`src/rtl/popcount_unary_serializer_if.sv`:
```
// Handshake bundle for popcount_unary_serializer: count-word input channel and serial-bit output channel.
// Ports: in_valid/in_ready/in_count (count word), out_valid/out_ready/out_bit/out_last/out_word (stream), sat_err.
// slave = serializer view, master = producer/consumer view.
interface popcount_unary_serializer_if #(
    parameter int N  = 7,
    parameter int CW = $clog2(N + 1)
);
    logic          in_valid;
    logic          in_ready;
    logic [CW-1:0] in_count;
    logic          out_valid;
    logic          out_ready;
    logic          out_bit;
    logic          out_last;
    logic [N-1:0]  out_word;
    logic          sat_err;

    modport slave (
        input  in_valid, in_count, out_ready,
        output in_ready, out_valid, out_bit, out_last, out_word, sat_err
    );

    modport master (
        output in_valid, in_count, out_ready,
        input  in_ready, out_valid, out_bit, out_last, out_word, sat_err
    );
endinterface

```
`src/rtl/popcount_unary_serializer.sv`:
```
// Serialises an N-bit thermometer word holding exactly min(in_count,N) ones, LSB first, one bit per beat.
// Latency: first beat valid 1 cycle after acceptance; N cycles per word, back-to-back words with no bubble.
// Backpressure: beats hold while out_ready=0; in_ready only in IDLE or on the completing last beat.
// Ports: clk, rst_n (synchronous, active-low), bus (popcount_unary_serializer_if.slave).
// Optional macro POPCOUNT_SER_ROTATE_EN: the run of ones starts at a rotation offset that advances per word.
module popcount_unary_serializer #(
    parameter int N  = 7,
    parameter int CW = $clog2(N + 1)
) (
    input  logic clk,
    input  logic rst_n,
    popcount_unary_serializer_if.slave bus
);
    localparam int IW = (N > 1) ? $clog2(N) : 1;

    typedef enum logic {IDLE, SHIFT} state_t;

    state_t        state, state_nxt;
    logic [N-1:0]  word, word_nxt;
    logic [IW-1:0] idx, idx_nxt;
    logic          sat, sat_nxt;
    logic [IW-1:0] off, off_nxt;
    logic [CW-1:0] cnt_sat;
    logic          over;
    logic          last;
    logic          beat;
    logic          accept;

    // Ones occupy positions off, off+1, ... wrapping modulo N.
    function automatic logic [N-1:0] therm(input logic [CW-1:0] c, input logic [IW-1:0] o);
        logic [N-1:0] w;
        int           d;
        w = '0;
        for (int i = 0; i < N; i++) begin
            d = i - int'(o);
            if (d < 0) d = d + N;
            w[i] = (d < int'(c));
        end
        return w;
    endfunction

    always_comb begin
        over          = int'(bus.in_count) > N;
        cnt_sat       = over ? CW'(N) : bus.in_count;
        last          = (idx == IW'(N - 1));
        beat          = (state == SHIFT) && bus.out_ready;
        bus.out_valid = (state == SHIFT);
        bus.out_bit   = (state == SHIFT) ? word[idx] : 1'b0;
        bus.out_last  = (state == SHIFT) && last;
        // The completing last beat frees the slot, so a new word can start without an IDLE visit.
        bus.in_ready  = (state == IDLE) || (beat && last);
        accept        = bus.in_valid && bus.in_ready;

`ifdef POPCOUNT_SER_ROTATE_EN
        off_nxt = off;
        if (beat && last) off_nxt = (off == IW'(N - 1)) ? '0 : off + 1'b1;
`else
        off_nxt = '0;
`endif

        state_nxt = state;
        word_nxt  = word;
        idx_nxt   = idx;
        sat_nxt   = accept && over;

        case (state)
            IDLE: begin
                if (accept) begin
                    state_nxt = SHIFT;
                    word_nxt  = therm(cnt_sat, off_nxt);
                    idx_nxt   = '0;
                end
            end
            SHIFT: begin
                if (beat) begin
                    if (last) begin
                        idx_nxt = '0;
                        if (accept) begin
                            // Built with the already-advanced offset of the word that starts now.
                            word_nxt = therm(cnt_sat, off_nxt);
                        end else begin
                            state_nxt = IDLE;
                        end
                    end else begin
                        idx_nxt = idx + 1'b1;
                    end
                end
            end
            default: state_nxt = IDLE;
        endcase
    end

    always_ff @(posedge clk) begin
        if (!rst_n) state <= IDLE;
        else        state <= state_nxt;
    end

    always_ff @(posedge clk) begin
        if (!rst_n) begin
            word <= '0;
            idx  <= '0;
            sat  <= 1'b0;
        end else begin
            word <= word_nxt;
            idx  <= idx_nxt;
            sat  <= sat_nxt;
        end
    end

`ifdef POPCOUNT_SER_ROTATE_EN
    always_ff @(posedge clk) begin
        if (!rst_n) off <= '0;
        else        off <= off_nxt;
    end
`else
    assign off = '0;
`endif

    assign bus.out_word = word;
    assign bus.sat_err  = sat;
endmodule

```
`src/flat_wrapper.sv`:
```
// flat-port wrapper written by rule: the top's interface ports become plain ports
module popcount_unary_serializer_flat 
#(
    parameter int N  = 7,
    parameter int CW = $clog2(N + 1)
)
  (clk, rst_n, bus_in_valid, bus_in_count, bus_out_ready, bus_in_ready, bus_out_valid, bus_out_bit, bus_out_last, bus_out_word, bus_sat_err);
  popcount_unary_serializer_if #(.N(N), .CW(CW)) bus_i ();
  input  logic clk;
  input  logic rst_n;
  input wire logic [$bits(bus_i.in_valid)-1:0] bus_in_valid;
  input wire logic [$bits(bus_i.in_count)-1:0] bus_in_count;
  input wire logic [$bits(bus_i.out_ready)-1:0] bus_out_ready;
  output wire logic [$bits(bus_i.in_ready)-1:0] bus_in_ready;
  output wire logic [$bits(bus_i.out_valid)-1:0] bus_out_valid;
  output wire logic [$bits(bus_i.out_bit)-1:0] bus_out_bit;
  output wire logic [$bits(bus_i.out_last)-1:0] bus_out_last;
  output wire logic [$bits(bus_i.out_word)-1:0] bus_out_word;
  output wire logic [$bits(bus_i.sat_err)-1:0] bus_sat_err;
  assign bus_i.in_valid = bus_in_valid;
  assign bus_i.in_count = bus_in_count;
  assign bus_i.out_ready = bus_out_ready;
  assign bus_in_ready = bus_i.in_ready;
  assign bus_out_valid = bus_i.out_valid;
  assign bus_out_bit = bus_i.out_bit;
  assign bus_out_last = bus_i.out_last;
  assign bus_out_word = bus_i.out_word;
  assign bus_sat_err = bus_i.sat_err;
  popcount_unary_serializer #(.N(N), .CW(CW)) u_core (.clk(clk), .rst_n(rst_n), .bus(bus_i));
endmodule
```
`config.mk`:
```
export PLATFORM = ihp-sg13g2
export DESIGN_NAME = popcount_unary_serializer_flat
export DESIGN_NICKNAME = d
export VERILOG_FILES = /design/src/rtl/popcount_unary_serializer_if.sv /design/src/rtl/popcount_unary_serializer.sv /design/src/flat_wrapper.sv
export SDC_FILE = /design/constraint.sdc
export NUM_CORES = 1
export LEC_CHECK = 0
export ABC_AREA = 1
export BUFFER_PORTS_ARGS = -buffer_cell sg13g2_buf_2
export CORE_MARGIN = 18
export CORE_UTILIZATION = 30
export DETAILED_ROUTE_END_ITERATION = 8
export GPL_TIMING_DRIVEN = 0
export PLACE_DENSITY = 0.48
export SLEW_MARGIN = 20
export SYNTH_ARGS = -nofsm -noshare
export SYNTH_HDL_FRONTEND = slang
export SYNTH_SLANG_ARGS = --single-unit
```
`constraint.sdc`:
```
create_clock -name clk -period 1.61 [get_ports clk]
set_input_delay 0.0805 -clock clk [delete_from_list [all_inputs] [get_ports clk]]
set_output_delay 0.0805 -clock clk [all_outputs]
set_load 0.01 [all_outputs]
```
`ihp-sg13g2_excerpts/config.mk`:
```
# Excerpt of ihp-sg13g2/config.mk
# A value set with ?= is a default, which the design's own settings replace.
export DONT_USE_CELLS += \
sg13g2_lgcp_1 \
sg13g2_sighold \
sg13g2_slgcp_1 \
sg13g2_dfrbp_2
export MIN_ROUTING_LAYER    ?= Metal2
export MAX_ROUTING_LAYER    ?= Metal5
```
`ihp-sg13g2_excerpts/tech.lef`:
```
# Excerpt of ihp-sg13g2/lef/sg13g2_tech.lef
LAYER Metal1
  TYPE ROUTING ;
  DIRECTION HORIZONTAL ;
  PITCH 0.42 ;
  WIDTH 0.16 ;
END Metal1
LAYER Metal2
  TYPE ROUTING ;
  DIRECTION VERTICAL ;
  PITCH 0.48 ;
  WIDTH 0.20 ;
END Metal2
LAYER Metal3
  TYPE ROUTING ;
  DIRECTION HORIZONTAL ;
  PITCH 0.42 ;
  WIDTH 0.20 ;
END Metal3
LAYER Metal4
  TYPE ROUTING ;
  DIRECTION VERTICAL ;
  PITCH 0.48 ;
  WIDTH 0.20 ;
END Metal4
LAYER Metal5
  TYPE ROUTING ;
  DIRECTION HORIZONTAL ;
  PITCH 0.42 ;
  WIDTH 0.20 ;
END Metal5
# Excerpt of ihp-sg13g2/lef/sg13g2_stdcell.lef
SITE CoreSite
  CLASS CORE ;
  SIZE 0.48 BY 3.78 ;
END CoreSite
```
`ihp-sg13g2_excerpts/setRC.tcl`:
```
# Excerpt of ihp-sg13g2/setRC.tcl
# Resistance in kohm and capacitance in pF, per um of wire. Final timing uses extracted values instead.
set_layer_rc -layer Metal2 -resistance 2.53519E-03 -capacitance 1.69121E-04
set_layer_rc -layer Metal3 -resistance 1.54329E-03 -capacitance 1.82832E-04
set_layer_rc -layer Metal4 -resistance 6.31424E-04 -capacitance 1.66454E-04
set_layer_rc -layer Metal5 -resistance 6.84051E-04 -capacitance 8.57431E-05
set_wire_rc -signal -resistance 2.07259E-03 -capacitance 1.73072E-04
set_wire_rc -clock -resistance 2.48603E-03 -capacitance 1.44812E-04
```
`ihp-sg13g2_excerpts/cells.lib`:
```
/* An excerpt, not the whole library; the values are those that the flow read. Cells: for some kinds
   of gate, the type with the most instances after synthesis (run 1). Some cells of the worst setup
   path after synthesis (run 1) are included. Some of that path's arcs have their delay table, with
   only the index points near the path's slews and loads. Everything else is left out. */
/* ihp-sg13g2/lib/sg13g2_stdcell_typ_1p20V_25C.lib */
library (sg13g2_stdcell_typ_1p20V_25C) {
  delay_model : table_lookup;
  capacitive_load_unit (1,pf);
  leakage_power_unit : "1pW";
  time_unit : "1ns";
  voltage_unit : "1V";
  nom_temperature : 25;
  nom_voltage : 1.2;
  operating_conditions (sg13g2_stdcell_typ_1p20V_25C) {
    process : 1;
    temperature : 25;
    voltage : 1.2;
  }
  lu_table_template (TIMING_DELAY_7x7ds1) {
    variable_1 : input_net_transition;
    variable_2 : total_output_net_capacitance;
  }
  cell (sg13g2_dfrbpq_1) {
    area : 48.9888;
    cell_leakage_power : 510.516;
    pin (Q) {
      direction : "output";
      function : "IQ";
      max_capacitance : 0.3;
      timing () {
        related_pin : "CLK";
        timing_sense : non_unate;
        timing_type : rising_edge;
        cell_fall (TIMING_DELAY_7x7ds1) {
          index_1 ("0.0186, 0.0966");
          index_2 ("0.0234, 0.039, 0.0648");
          values ( \
            "0.209118, 0.243731, 0.300859", \
            "0.246853, 0.281603, 0.338701" \
          );
        }
      }
    }
    pin (CLK) {
      direction : "input";
      capacitance : 0.00276968;
    }
    pin (D) {
      direction : "input";
      capacitance : 0.00141962;
    }
    pin (RESET_B) {
      direction : "input";
      capacitance : 0.00508666;
    }
    ff (IQ,IQN) {
      clear : "RESET_B'";
      clocked_on : "CLK";
      next_state : "D";
    }
  }
  cell (sg13g2_inv_8) {
    area : 18.144;
    pin (Y) {
      direction : "output";
      function : "!(A)";
      max_capacitance : 2.4;
      timing () {
        related_pin : "A";
        timing_sense : negative_unate;
        timing_type : combinational;
        cell_rise (TIMING_DELAY_7x7ds1) {
          index_1 ("0.0186, 0.0966, 0.174");
          index_2 ("0.001, 0.1872, 0.312");
          values ( \
            "0.0163317, 0.0846279, 0.12808", \
            "0.0300496, 0.127015, 0.172225", \
            "0.0366033, 0.160663, 0.211124" \
          );
        }
      }
    }
    pin (A) {
      direction : "input";
      capacitance : 0.0224507;
    }
  }
  cell (sg13g2_nand2_1) {
    area : 7.2576;
    cell_leakage_power : 81.2456;
    pin (Y) {
      direction : "output";
      function : "!(A*B)";
      max_capacitance : 0.3;
      timing () {
        related_pin : "A";
        timing_sense : negative_unate;
        timing_type : combinational;
        cell_rise (TIMING_DELAY_7x7ds1) {
          index_1 ("0.0186, 0.0966");
          index_2 ("0.001, 0.0234");
          values ( \
            "0.022718, 0.0868603", \
            "0.0437056, 0.129513" \
          );
        }
      }
    }
    pin (A) {
      direction : "input";
      capacitance : 0.00288593;
    }
    pin (B) {
      direction : "input";
      capacitance : 0.00297812;
    }
  }
  cell (sg13g2_nor2_1) {
    area : 7.2576;
    cell_leakage_power : 82.9235;
    pin (Y) {
      direction : "output";
      function : "!(A+B)";
      max_capacitance : 0.3;
    }
    pin (A) {
      direction : "input";
      capacitance : 0.00304068;
    }
    pin (B) {
      direction : "input";
      capacitance : 0.00291906;
    }
  }
  cell (sg13g2_nor2b_1) {
    area : 9.072;
    pin (Y) {
      direction : "output";
      function : "!(A+!B_N)";
      max_capacitance : 0.3;
      timing () {
        related_pin : "A";
        timing_sense : negative_unate;
        timing_type : combinational;
        cell_rise (TIMING_DELAY_7x7ds1) {
          index_1 ("0.0186, 0.0966");
          index_2 ("0.001, 0.0234");
          values ( \
            "0.035322, 0.168088", \
            "0.0582541, 0.20336" \
          );
        }
      }
    }
    pin (A) {
      direction : "input";
      capacitance : 0.00292348;
    }
    pin (B_N) {
      direction : "input";
      capacitance : 0.00226593;
    }
  }
}
```
# Yosys cells after proc, flatten, opt, wreduce, memory -nomap -nowiden
# Index checks and enable logic that the tools add are counted.
[classes] magnitude_cmp=8 eq_ne=4 muxes=15 n_reduce_logical=7 n_bitwise=1 add_sub_neg=1
[op_table] op="$mux 7" count=3
[op_table] op="$pmux 7 s2" count=1
[op_table] op="$lt 3x3->1 const A" count=3
[op_table] op="$mux 3" count=3
[op_table] op="$lt 1x3->1 const A" count=2
[op_table] op="$lt 2x3->1 const A" count=2
[op_table] op="$pmux 3 s2" count=1
[op_table] op="$mux 1" count=5
[op_table] op="$logic_and 1x1->1" count=4
[op_table] op="$lt 3x4->1 const B" count=1
[op_table] op="$ne 2x2->1 const B" count=2
[op_table] op="$reduce_and 2->1" count=2
[op_table] op="$add 3x1->3 const B" count=1
[op_table] op="$bmux 1 s3" count=1
[op_table] op="$eq 3x3->1 const B" count=1
[op_table] op="$ne 2x1->1 const B" count=1
[op_table] op="$pmux 1 s2" count=1
[op_table] op="$logic_or 1x1->1" count=1
[op_table] op="$not 1->1" count=1
[totals] reg_bits=11 elab_cells=39

# Logic depth before layout (Yosys ltp)
# Gate-level depths: netlist (run 1).
[depth] depth_word=8 mapped_depth=8

# Least setup slack after synthesis (run 1)
# Ideal clock, no wire load.
[synth_path] kind="reg2reg" from="register u_core.idx[0]" to="register u_core.word[0], in the netlist u_core.bus.out_word[0]" n_path_buf=0 t_arrival_ns=0.700 path_stages_with_launch=9 setup_slack_ns=0.790 period_less_slack_ns=0.820 cell_sequence="dfrbpq_1 inv_8 nor2b_2 nand2_2 nand2_2 nand2_2 nand2_1 nand2_1 nor2b_1"
[synth_between] elab_chain_cells=8 word_cells_on_any_way=10 classes_between="eq/ne (2); mux (4); reduce/logical (4)"
[synth_lines] item="start, declared" line_no="popcount_unary_serializer.sv:20" rtl="logic [IW-1:0] idx, idx_nxt;"
[synth_lines] item="start signal, assigned" line_no="popcount_unary_serializer.sv:105" rtl="idx <= idx_nxt;"
[synth_lines] item="$eq 3x3->1 *" line_no="popcount_unary_serializer.sv:45" rtl="last = (idx == IW'(N - 1));"
[synth_lines] item="$logic_and 1x1->1 *" line_no="popcount_unary_serializer.sv:51" rtl="bus.in_ready = (state == IDLE) || (beat && last);"
[synth_lines] item="$logic_or 1x1->1 *" line_no="popcount_unary_serializer.sv:51"
[synth_lines] item="named net bus_in_ready" line_no="flat_wrapper.sv:14" rtl="output wire logic [$bits(bus_i.in_ready)-1:0] bus_in_ready;"
[synth_lines] item="$logic_and 1x1->1 *" line_no="popcount_unary_serializer.sv:52" rtl="accept = bus.in_valid && bus.in_ready;"
[synth_lines] item="$mux 7 *"
[synth_lines] item="$mux 7 (2 in series)"
[synth_lines] item="$pmux 7 s2 *"
[synth_lines] item="end signal, assigned" line_no="popcount_unary_serializer.sv:104" rtl="word <= word_nxt;"
[synth_lines] item="end, declared" line_no="popcount_unary_serializer.sv:19" rtl="logic [N-1:0] word, word_nxt;"
# Mark *: on every way through the listed nets, which the timed path passes. The rest lies on a longest branch. The select of a mux whose other input is x is not followed.
# A chain may end at the register's enable or synchronous reset.

# Worst setup path in the final report (run 1)
[layout_path] from="register u_core.idx[0]" to="output port bus_in_ready"
[layout_between] elab_chain_cells=3
[layout_lines] item="$eq 3x3->1" line_no="popcount_unary_serializer.sv:45"
[layout_lines] item="$logic_and 1x1->1" line_no="popcount_unary_serializer.sv:51"
[layout_lines] item="$logic_or 1x1->1" line_no="popcount_unary_serializer.sv:51"
[layout_lines] item="end, declared" line_no="flat_wrapper.sv:14"
# No other way between the ends.

# The excerpt's cells in the synthesized netlist (run 1)
[synth_cell_usage] lib_cell="nand2_1" count=16 area_um2=116.1
[synth_cell_usage] lib_cell="nor2_1" count=16 area_um2=116.1
[synth_cell_usage] lib_cell="dfrbpq_1" count=11 area_um2=538.9
[synth_cell_usage] lib_cell="nor2b_1" count=2 area_um2=18.1
[synth_cell_usage] lib_cell="inv_8" count=1 area_um2=18.1
[synth_cell_usage] lib_cell="other types (15)" count=44 area_um2=395.5
[synth_cell_usage] lib_cell="all cells" count=90 area_um2=1202.9

# Worst setup path after synthesis (run 1), arc by arc
# Ideal clock, no wire load.
[synth_path_start] kind="reg2reg" launch_clock_arrival_ns=0.0000
[synth_arcs] lib_cell="dfrbpq_1" arc="CLK to Q" edge_in_out="rise to fall" input_slew_ns=0.0000 load_cap_pF=0.0395 arc_delay_ns=0.2358 out_arrival_ns=0.2358
[synth_arcs] lib_cell="inv_8" arc="A to Y" edge_in_out="fall to rise" input_slew_ns=0.1265 load_cap_pF=0.0204 arc_delay_ns=0.0438 out_arrival_ns=0.2795
[synth_arcs] lib_cell="nor2b_2" arc="B_N to Y" edge_in_out="rise to rise" input_slew_ns=0.0358 load_cap_pF=0.0057 arc_delay_ns=0.1008 out_arrival_ns=0.3803
[synth_arcs] lib_cell="nand2_2" arc="A to Y" edge_in_out="rise to fall" input_slew_ns=0.0490 load_cap_pF=0.0114 arc_delay_ns=0.0605 out_arrival_ns=0.4408
[synth_arcs] lib_cell="nand2_2" arc="A to Y" edge_in_out="fall to rise" input_slew_ns=0.0507 load_cap_pF=0.0332 arc_delay_ns=0.0817 out_arrival_ns=0.5225
[synth_arcs] lib_cell="nand2_2" arc="A to Y" edge_in_out="rise to fall" input_slew_ns=0.0930 load_cap_pF=0.0057 arc_delay_ns=0.0600 out_arrival_ns=0.5826
[synth_arcs] lib_cell="nand2_1" arc="A to Y" edge_in_out="fall to rise" input_slew_ns=0.0430 load_cap_pF=0.0029 arc_delay_ns=0.0354 out_arrival_ns=0.6179
[synth_arcs] lib_cell="nand2_1" arc="A to Y" edge_in_out="rise to fall" input_slew_ns=0.0272 load_cap_pF=0.0028 arc_delay_ns=0.0406 out_arrival_ns=0.6585
[synth_arcs] lib_cell="nor2b_1" arc="A to Y" edge_in_out="fall to rise" input_slew_ns=0.0306 load_cap_pF=0.0014 arc_delay_ns=0.0413 out_arrival_ns=0.6998
[synth_path_end] t_arrival_ns=0.6998 required_time_ns=1.4900 setup_slack_ns=0.7901

==> results.json, run 1 <==
{
  "grt_max_degree": 9,
  "rsz0062_at_grt": "false",
  "crit_arrival_ns": 0.94,
  "max_slew.worst_pin.slew_ns": 0.2121,
  "antenna_cells": 0,
  "routed-via-count": 600,
  "postCtsSetupRepairBufs": 0,
  "drv_cap": 0,
  "dr_wl_metal3_um": 928,
  "start_util": 0.3163,
  "clkTransAtPathRegs_ns": 0.07,
  "yosysWarningCount": 1,
  "fin_nets": 129,
  "die_y_um": 99.33,
  "cts_max_path_buffers": 2,
  "numCtsBuffers": 3,
  "drv_fanout": 0,
  "grt_pass1_vias": 641,
  "synth.cell_area_um2": 1203,
  "io_buffer_count": 17,
  "critPathKind": "reg -> out",
  "antenna_found_initial": 0,
  "yosysSeqAreaShare": 0.4480,
  "max_freq_mhz": 977.8,
  "grt_overflow": 0,
  "tns_ns": 0,
  "ctsHoldBuffers": 0,
  "fin_skew_ns": 0.005997,
  "core-area_um2": 3803,
  "firstDrtPassIters": 4,
  "cp-end-kind": "primary output",
  "dpl.hpwl_um": 1814,
  "syn_avg_cell_area_um2": 13.37,
  "tritoncts": "built",
  "cts_sinks": 11,
  "hold_viol_final": 0,
  "drt-metal2-wl_um": 1337,
  "syn_to_final_growth_pct": 21.57,
  "die-area_um2": 9865,
  "io_pins": 19,
  "relSlewSlack": 0.9154,
  "yosys-top-cells-area": "dfrbpq_1 45%, nand2_1 9.7%, nor2_1 9.7%",
  "avgRoutedWirePerCell_um": 18.79,
  "path_max_fanout": 8,
  "insertion_delay_ns": 0.17,
  "holdCritPathClass": "in -> reg",
  "drt_wl_total_um": 2273,
  "drive_gt1_frac": 0.2314,
  "totalPowerFinal_uw": 575.9,
  "cts-root-buf": "buf_2",
  "grt_first_pass_wirelength_um": 3830,
  "rows": 16,
  "wl_metal4_um": 8,
  "cts_resized": 0,
  "vdd_drop_max_mv": 1.943,
  "outcome": "completed",
  "nFillCells": 260,
  "postRouteAntennaNets": 0,
  "synth_top_cell_by_area": "dfrbpq_1",
  "drt_iter0_drc": 14,
  "netlist_top_cells_count": "16 x nand2_1, 16 x nor2_1, 11 x dfrbpq_1",
  "whs_ns": 0.1083,
  "gp_congestion": 0.4701,
  "timing.final.crit_share": 0.6352,
  "drc": 0,
  "routed_via_density": 4.959,
  "p_per_area_nw_per_um2": 393.8,
  "drv_slew": 0,
  "power_leakage_nw": 150.1,
  "required_ns": 1.53,
  "synth_flop_cell": "dfrbpq_1",
  "synth_seq_cells": 11,
  "h-tree-depth": 1,
  "synth_top_cell_area_share": 0.4480,
  "tap_cells": 0,
  "cp-start-kind": "flip-flop",
  "period_needed_ns": 1.023,
  "grt.total_usage": 0.03686,
  "die_x_um": 99.33,
  "syn_inst": 90,
  "yosys.cell_types.count": 20,
  "setup_viol": 0
}
==> state kept, by name (all words and copies together), names as in the netlist <==
register              count
u_core.bus.out_word       7
u_core.bus.out_valid      1
u_core.idx                3
==> cells by family (layout without fill, tap and decap cells) <==
logic type / count (synthesis) / count (layout) / synth area share
flops: 11 / 11 / 0.4480
buf+inv: 10 / 31 / 0.06184
compound gates: 9 / 9 / 0.07240
simple gates: 58 / 58 / 0.4057
other cells: 2 / 12 / 0.01207
==> report_power, final <==
group	internal (mW)	switching (mW)
logic	0.0325	0.0434
clock network	0.0393	0.0624
registers	0.386	0.0123
total	0.458	0.118
==> metrics by stage <==
step,std cells,worst slack (ns),util,area [um2]
floorplan,100,0.7901,-,1276
global placement,117,0.6714,0.3760,1430
detailed placement,117,0.6820,0.3760,1430
CTS,121,0.5777,0.3845,1462
global route,121,0.4450,0.3845,1462
finish,121,0.5873,0.3845,1462
==> cell type report <==
class / instances / area [um2] / area share
Clock inverter: 1 / 5.443 / 0.003722
Tie cell: 12 / 87.09 / 0.05955
Buffer: 1 / 7.258 / 0.004963
Sequential cell: 11 / 538.9 / 0.3685
Multi-Input combinational cell: 67 / 575.2 / 0.3933
Clock buffer: 3 / 27.22 / 0.01861
Inverter: 9 / 67.13 / 0.04591
Timing Repair Buffer: 17 / 154.2 / 0.1055
==> critical path, cell delays in order, from the launching register on <==
cell and delay, ns:
dfrbpq_1 0.33, inv_8 0.06, nor2b_2 0.09, nand2_2 0.04, nand2_2 0.12, buf_2 0.13
==> worst paths after layout <==
path	start	end	slack [ns]	depth (start not counted)
setup reg to reg	u_core.idx[0]	u_core.bus.out_word[3]	0.66	7
setup / recovery	u_core.idx[0]	bus_in_ready	0.59	5
hold reg to reg	u_core.bus.out_word[2]	u_core.bus.out_word[2]	0.34	2
hold / removal	rst_n	u_core.bus.out_word[6]	0.11	3
==> cell usage in the layout, fill, tap and decap left out, drive strengths merged <==
cell type and count:
a21oi 6, and3 2, buf 21, dfrbpq 11, inv 10, nand2 20
nand2b 2, nand3 9, nor2 16, nor2b 3, nor3 5, nor4 1
o21ai 3, tiehi 11, tielo 1
==> layer usage <==
layer,share of wire,track usage,vias up
Metal5,0,0,-
Metal3,0.41,0.05532,4
Metal4,0.0035,0,0
Metal1,-,-,349
Metal2,0.59,0.09745,247
Power figures use the tool's default switching activity.
==> run 2, diff against run 1 <==
PLACE_DENSITY = 0.5   (was 0.48)
clock period = 0.9 ns   (was 1.61 ns; I/O delays follow)
==> run 2 against run 1 <==
Net effect: the run now ends with setup timing unresolved; via count grew 7.5%; sequential share of layout area shrank 2.2 points; non-clock buffer count grew 7; combinational power up 110%; wire length rose by 9.1%; final area grew 7.3%; critical path type unchanged.
==> results.json, run 2 (synthesis gave the netlist of run 1 again) <==
{
  "firstDrtPassIters": 4,
  "drv_slew": 0,
  "core-area_um2": 3803,
  "numCtsBuffers": 3,
  "crit_arrival_ns": 0.88,
  "cts_sinks": 11,
  "drc": 0,
  "required_ns": 0.85,
  "final_common_cell": "buf_2",
  "die-area_um2": 9865,
  "antenna_cells": 0,
  "cp-start-kind": "flip-flop",
  "insertion_delay_ns": 0.18,
  "grt_pass1_vias": 665,
  "rows": 16,
  "fin_skew_ns": 0.005775,
  "io_buffer_count": 17,
  "syn_to_final_growth_pct": 30.47,
  "layout_common_cells": "21 x buf_2, 15 x nor2_1, 15 x nand2_1, 11 x tiehi, 9 x nand3_1",
  "routed_via_density": 5.039,
  "cpMostUsedCell": "buf_2",
  "outcome": "complete, but fails checks",
  "gp_congestion": 0.4974,
  "crit_path_top_delay_cell": "dfrbpq_2",
  "postPlaceCellArea_um2": 1430,
  "critPathKind": "reg -> out",
  "h-tree-depth": 1,
  "antenna_found_initial": 0,
  "holdCritPathClass": "in -> reg",
  "cp-end-kind": "primary output",
  "die_y_um": 99.33,
  "post-place-ws_ns": -0.05409,
  "final.setup.worst_slack_ns": -0.02825,
  "drive_gt1_frac": 0.2969,
  "largest_register_ffs": 7,
  "crit_chain": "buf_2 -> and3_1 -> nor4_2 -> nor2_2 -> buf_2",
  "power_leakage_nw": 143.9,
  "relSlewSlack": 0.9313,
  "drt_wl_total_um": 2479,
  "stdcell_count": 128,
  "setup_viol": 2,
  "routed-via-count": 645,
  "cts_max_path_buffers": 2,
  "period_needed_ns": 0.9283,
  "totalPowerFinal_mw": 1.068,
  "drt_iter0_drc": 48,
  "clkTransAtPathRegs_ns": 0.08,
  "start_util": 0.3163,
  "crit_buf_inv": 2,
  "cts-root-buf": "buf_2",
  "whs_ns": 0.05827,
  "timing.final.crit_share": 1.031,
  "drv_cap": 0,
  "postRouteAntennaNets": 0,
  "path_delay_family": "flip-flops",
  "dpl.hpwl_um": 1814,
  "fin_util": 0.4127,
  "tap_cells": 0,
  "p_per_area_nw_per_um2": 680.3,
  "hold_viol_final": 0,
  "max_slew.worst_pin.slew_ns": 0.1723,
  "vdd_drop_max_mv": 4.217,
  "nFillCells": 259,
  "rsz0062_at_grt": "true",
  "grt_overflow": 0,
  "dp.cells": 117,
  "avgRoutedWirePerCell_um": 19.37,
  "die_x_um": 99.33,
  "grt.total_usage": 0.03949,
  "io_pins": 19,
  "fin_nets": 136,
  "grt_first_pass_wirelength_um": 4118,
  "drv_fanout": 0,
  "violations": "setup timing",
  "final_area_um2": 1569,
  "max_freq_mhz": 1077,
  "cpPeakStageDelay_ns": 0.26,
  "grt_max_degree": 9,
  "tns_ns": -0.03135,
  "path_max_fanout": 5,
  "tritoncts": "built"
}
==> run 2: cell count changes in the layout (fill, tap and decap cells not counted), sizes merged <==
cell  delta
buf      +7
==> run 2: final timing paths <==
check	start	to	slack [ns]	cells after the start
worst min register to register	u_core.bus.out_word[5]	u_core.bus.out_word[5]	0.33	2
worst max register to register	u_core.idx[2]	u_core.bus.out_word[0]	0.02	8
worst min-delay path	rst_n	u_core.bus.out_word[6]	0.06	3
worst max-delay path	u_core.idx[0]	bus_out_bit	-0.03	5
==> run 2: timing repair <==
action | CTS | global route
setup buffers | 2 | 5
setup endpoints to repair | 10 | 11
hold buffers | 0 | 0
pin swaps | 1 | 2
gates resized for setup | 3 | 6
==> run 2: power by group <==
group	switching [mW]	total, mW	internal, mW
registers	0.0195	0.711	0.692
clock network	0.125	0.196	0.0707
logic	0.0885	0.161	0.0723
==> run 2: layer usage <==
metal,global-route usage,wire (um)
Metal5,0,0
Metal4,0,19
Metal2,0.1036,1369
Metal3,0.05990,1089
==> run 2: worst register-to-register path, stage by stage (launching register included) <==
cell and delay (ns):
dfrbpq_1 0.26, nand2_2 0.10, nor2b_2 0.06, nand2_2 0.07
nand2_2 0.09, nand2_2 0.06, nand2_1 0.04, nand2_1 0.05
nor2b_1 0.05
==> run 2: cell type report <==
class	instances	area (um2)	area share
tie cells	12	87.09	0.05549
inverters	9	67.13	0.04277
multi-input cells	67	607.8	0.3873
plain buffers	1	7.258	0.004624
repair buffers	24	223.2	0.1422
clock inverters	1	5.443	0.003468
clock buffers	3	27.22	0.01734
flip-flops and latches	11	544.3	0.3468
==> run 3, diff against run 2 <==
REMOVE_ABC_BUFFERS = 1   (was default)
==> run 3 against run 2 <==
Net effect: the flow still finishes with violations (setup timing); critical path depth increased by 2; sequential share of layout area decreased by 0.98 points; first-iteration DRC count decreased by 31%; non-clock buffer count unchanged; via count decreased by 2.5%; clock power decreased by 9.7%; highest routed layer unchanged.
==> results.json, run 3 (synthesis gave the netlist of run 1 again) <==
{
  "outcome": "complete, but fails checks",
  "violations": "setup timing",
  "fin_nets": 136,
  "crit_arrival_ns": 0.87,
  "grt_first_pass_wirelength_um": 3722,
  "max_slew.worst_pin.slew_ns": 0.1716,
  "timing.final.crit_share": 1.015,
  "grt.total_usage": 0.03587,
  "setup_viol": 1,
  "antenna_cells": 0,
  "tap_cells": 0,
  "clkTransAtPathRegs_ns": 0.07,
  "start_util": 0.3163,
  "cts_sinks": 11,
  "path_max_fanout": 6,
  "required_ns": 0.85,
  "cp-end-kind": "primary output",
  "routed-via-count": 629,
  "drt_iter0_drc": 33,
  "die-area_um2": 9865,
  "postRouteAntennaNets": 0,
  "routed_via_density": 4.914,
  "switching_share": 0.2109,
  "wl_metal4_um": 26,
  "h-tree-depth": 1,
  "tritoncts": "built",
  "grt_overflow": 0,
  "holdCritPathClass": "in -> reg",
  "insertion_delay_ns": 0.17,
  "numCtsBuffers": 3,
  "final_common_cell": "buf_2",
  "final.setup.worst_slack_ns": -0.01391,
  "io_buffer_count": 17,
  "drc": 0,
  "largest_register_ffs": 7,
  "dr_wl_metal3_um": 953,
  "p_per_area_nw_per_um2": 658.6,
  "p_sw_uw": 225.1,
  "grt_max_degree": 9,
  "core-area_um2": 3803,
  "cp-start-kind": "flip-flop",
  "fin_util": 0.4261,
  "cts-root-buf": "buf_2",
  "layout_common_cells": "20 x buf_2, 13 x nand2_2, 11 x tiehi, 9 x nand3_1, 9 x nor2_1",
  "drt_wl_total_um": 2513,
  "avgRoutedWirePerCell_um": 19.63,
  "period_needed_ns": 0.9139,
  "drv_fanout": 0,
  "io_pins": 19,
  "rows": 16,
  "gp_congestion": 0.4531,
  "drt-metal2-wl_um": 1532,
  "drv_cap": 0,
  "die_y_um": 99.33,
  "rsz0062_at_grt": "true",
  "power_leakage_nw": 139.3,
  "relSlewSlack": 0.9316,
  "firstDrtPassIters": 4,
  "fin_skew_ns": 0.008497,
  "hold_viol_final": 0,
  "pwr-share-seq": 0.670,
  "internal-power_uw": 841.9,
  "drive_gt1_frac": 0.4063,
  "final_area_um2": 1620,
  "drv_slew": 0,
  "critPathKind": "reg -> out",
  "vdd_drop_max_mv": 2.777,
  "max_freq_mhz": 1094,
  "postPlaceCellArea_um2": 1422,
  "combinationalPowerShare": 0.164,
  "antenna_found_initial": 0,
  "cts_max_path_buffers": 2,
  "syn_to_final_growth_pct": 34.69,
  "dpl.hpwl_um": 1811,
  "grt_pass1_vias": 601,
  "p_clk_frac": 0.166,
  "die_x_um": 99.33
}
## run 3: worst max-delay path, cell delays in order, from the launching register on
cell and delay, ns:
dfrbpq_2 0.27, inv_8 0.04, nand2b_1 0.04, nand3_1 0.08, nand3_1 0.07, nand2_2 0.06, nor2_2 0.06, buf_2 0.08
## run 3: routing by layer
layer	up-vias	GRT usage	part of all wire
Metal5	-	0	0
Metal2	261	0.1000	0.61
Metal3	4	0.04998	0.38
Metal1	364	-	-
Metal4	0	0	0.010
## run 3: cell type report
class                      count  area [um2]
inverter                       9       67.13
clock buffer                   3       27.22
multi-input combinational     67       658.6
clock inverter                 1       5.443
sequential                    11       546.1
timing repair buffer          25       228.6
tie                           12       87.09
fill                         264        2183
## run 3: metrics by stage
stage	setup slack [ns]	setup TNS [ns]	hold slack [ns]	power, mW	cells
finish	-0.01391	-0.01391	0.08455	1.067	128
global route	-0.1001	-0.3294	0.08441	1.120	128
CTS	-0.01313	-0.01313	0.07296	1.037	121
detailed placement	-0.03205	-0.08241	0.2623	0.8618	116
global placement	-0.03935	-0.1264	0.2590	0.8610	116
floorplan	0.08013	0	0.1308	0.7994	99
## run 3: final timing paths
| path | slack (ns) | startpoint | cells after the start | to |
|---|---|---|---|---|
| setup / recovery | -0.01 | u_core.idx[0] | 7 | bus_out_bit |
| hold / removal | 0.08 | rst_n | 3 | u_core.bus.out_word[6] |
| setup reg to reg | 0.04 | u_core.idx[0] | 8 | u_core.bus.out_word[0] |
| hold reg to reg | 0.33 | u_core.bus.out_word[5] | 2 | u_core.bus.out_word[5] |
## run 3: repair_timing
| action | in CTS | in global routing |
|---|---|---|
| gates resized for setup | 2 | 21 |
| cloned | 0 | 0 |
| hold buffers | 0 | 0 |
| hold endpoints to repair | 0 | 0 |
| setup buffers | 1 | 7 |
| pin swaps | 1 | 5 |
| setup endpoints to repair | 9 | 11 |
## run 3: power by group through the flow
stage               Sequential, mW  Combinational, mW  Clock [mW]
CTS                          0.713              0.139       0.185
floorplan                    0.726             0.0736           0
detailed placement           0.725              0.137           0
global route                 0.717              0.197       0.206
global placement             0.725              0.136           0
finish                       0.715              0.175       0.177
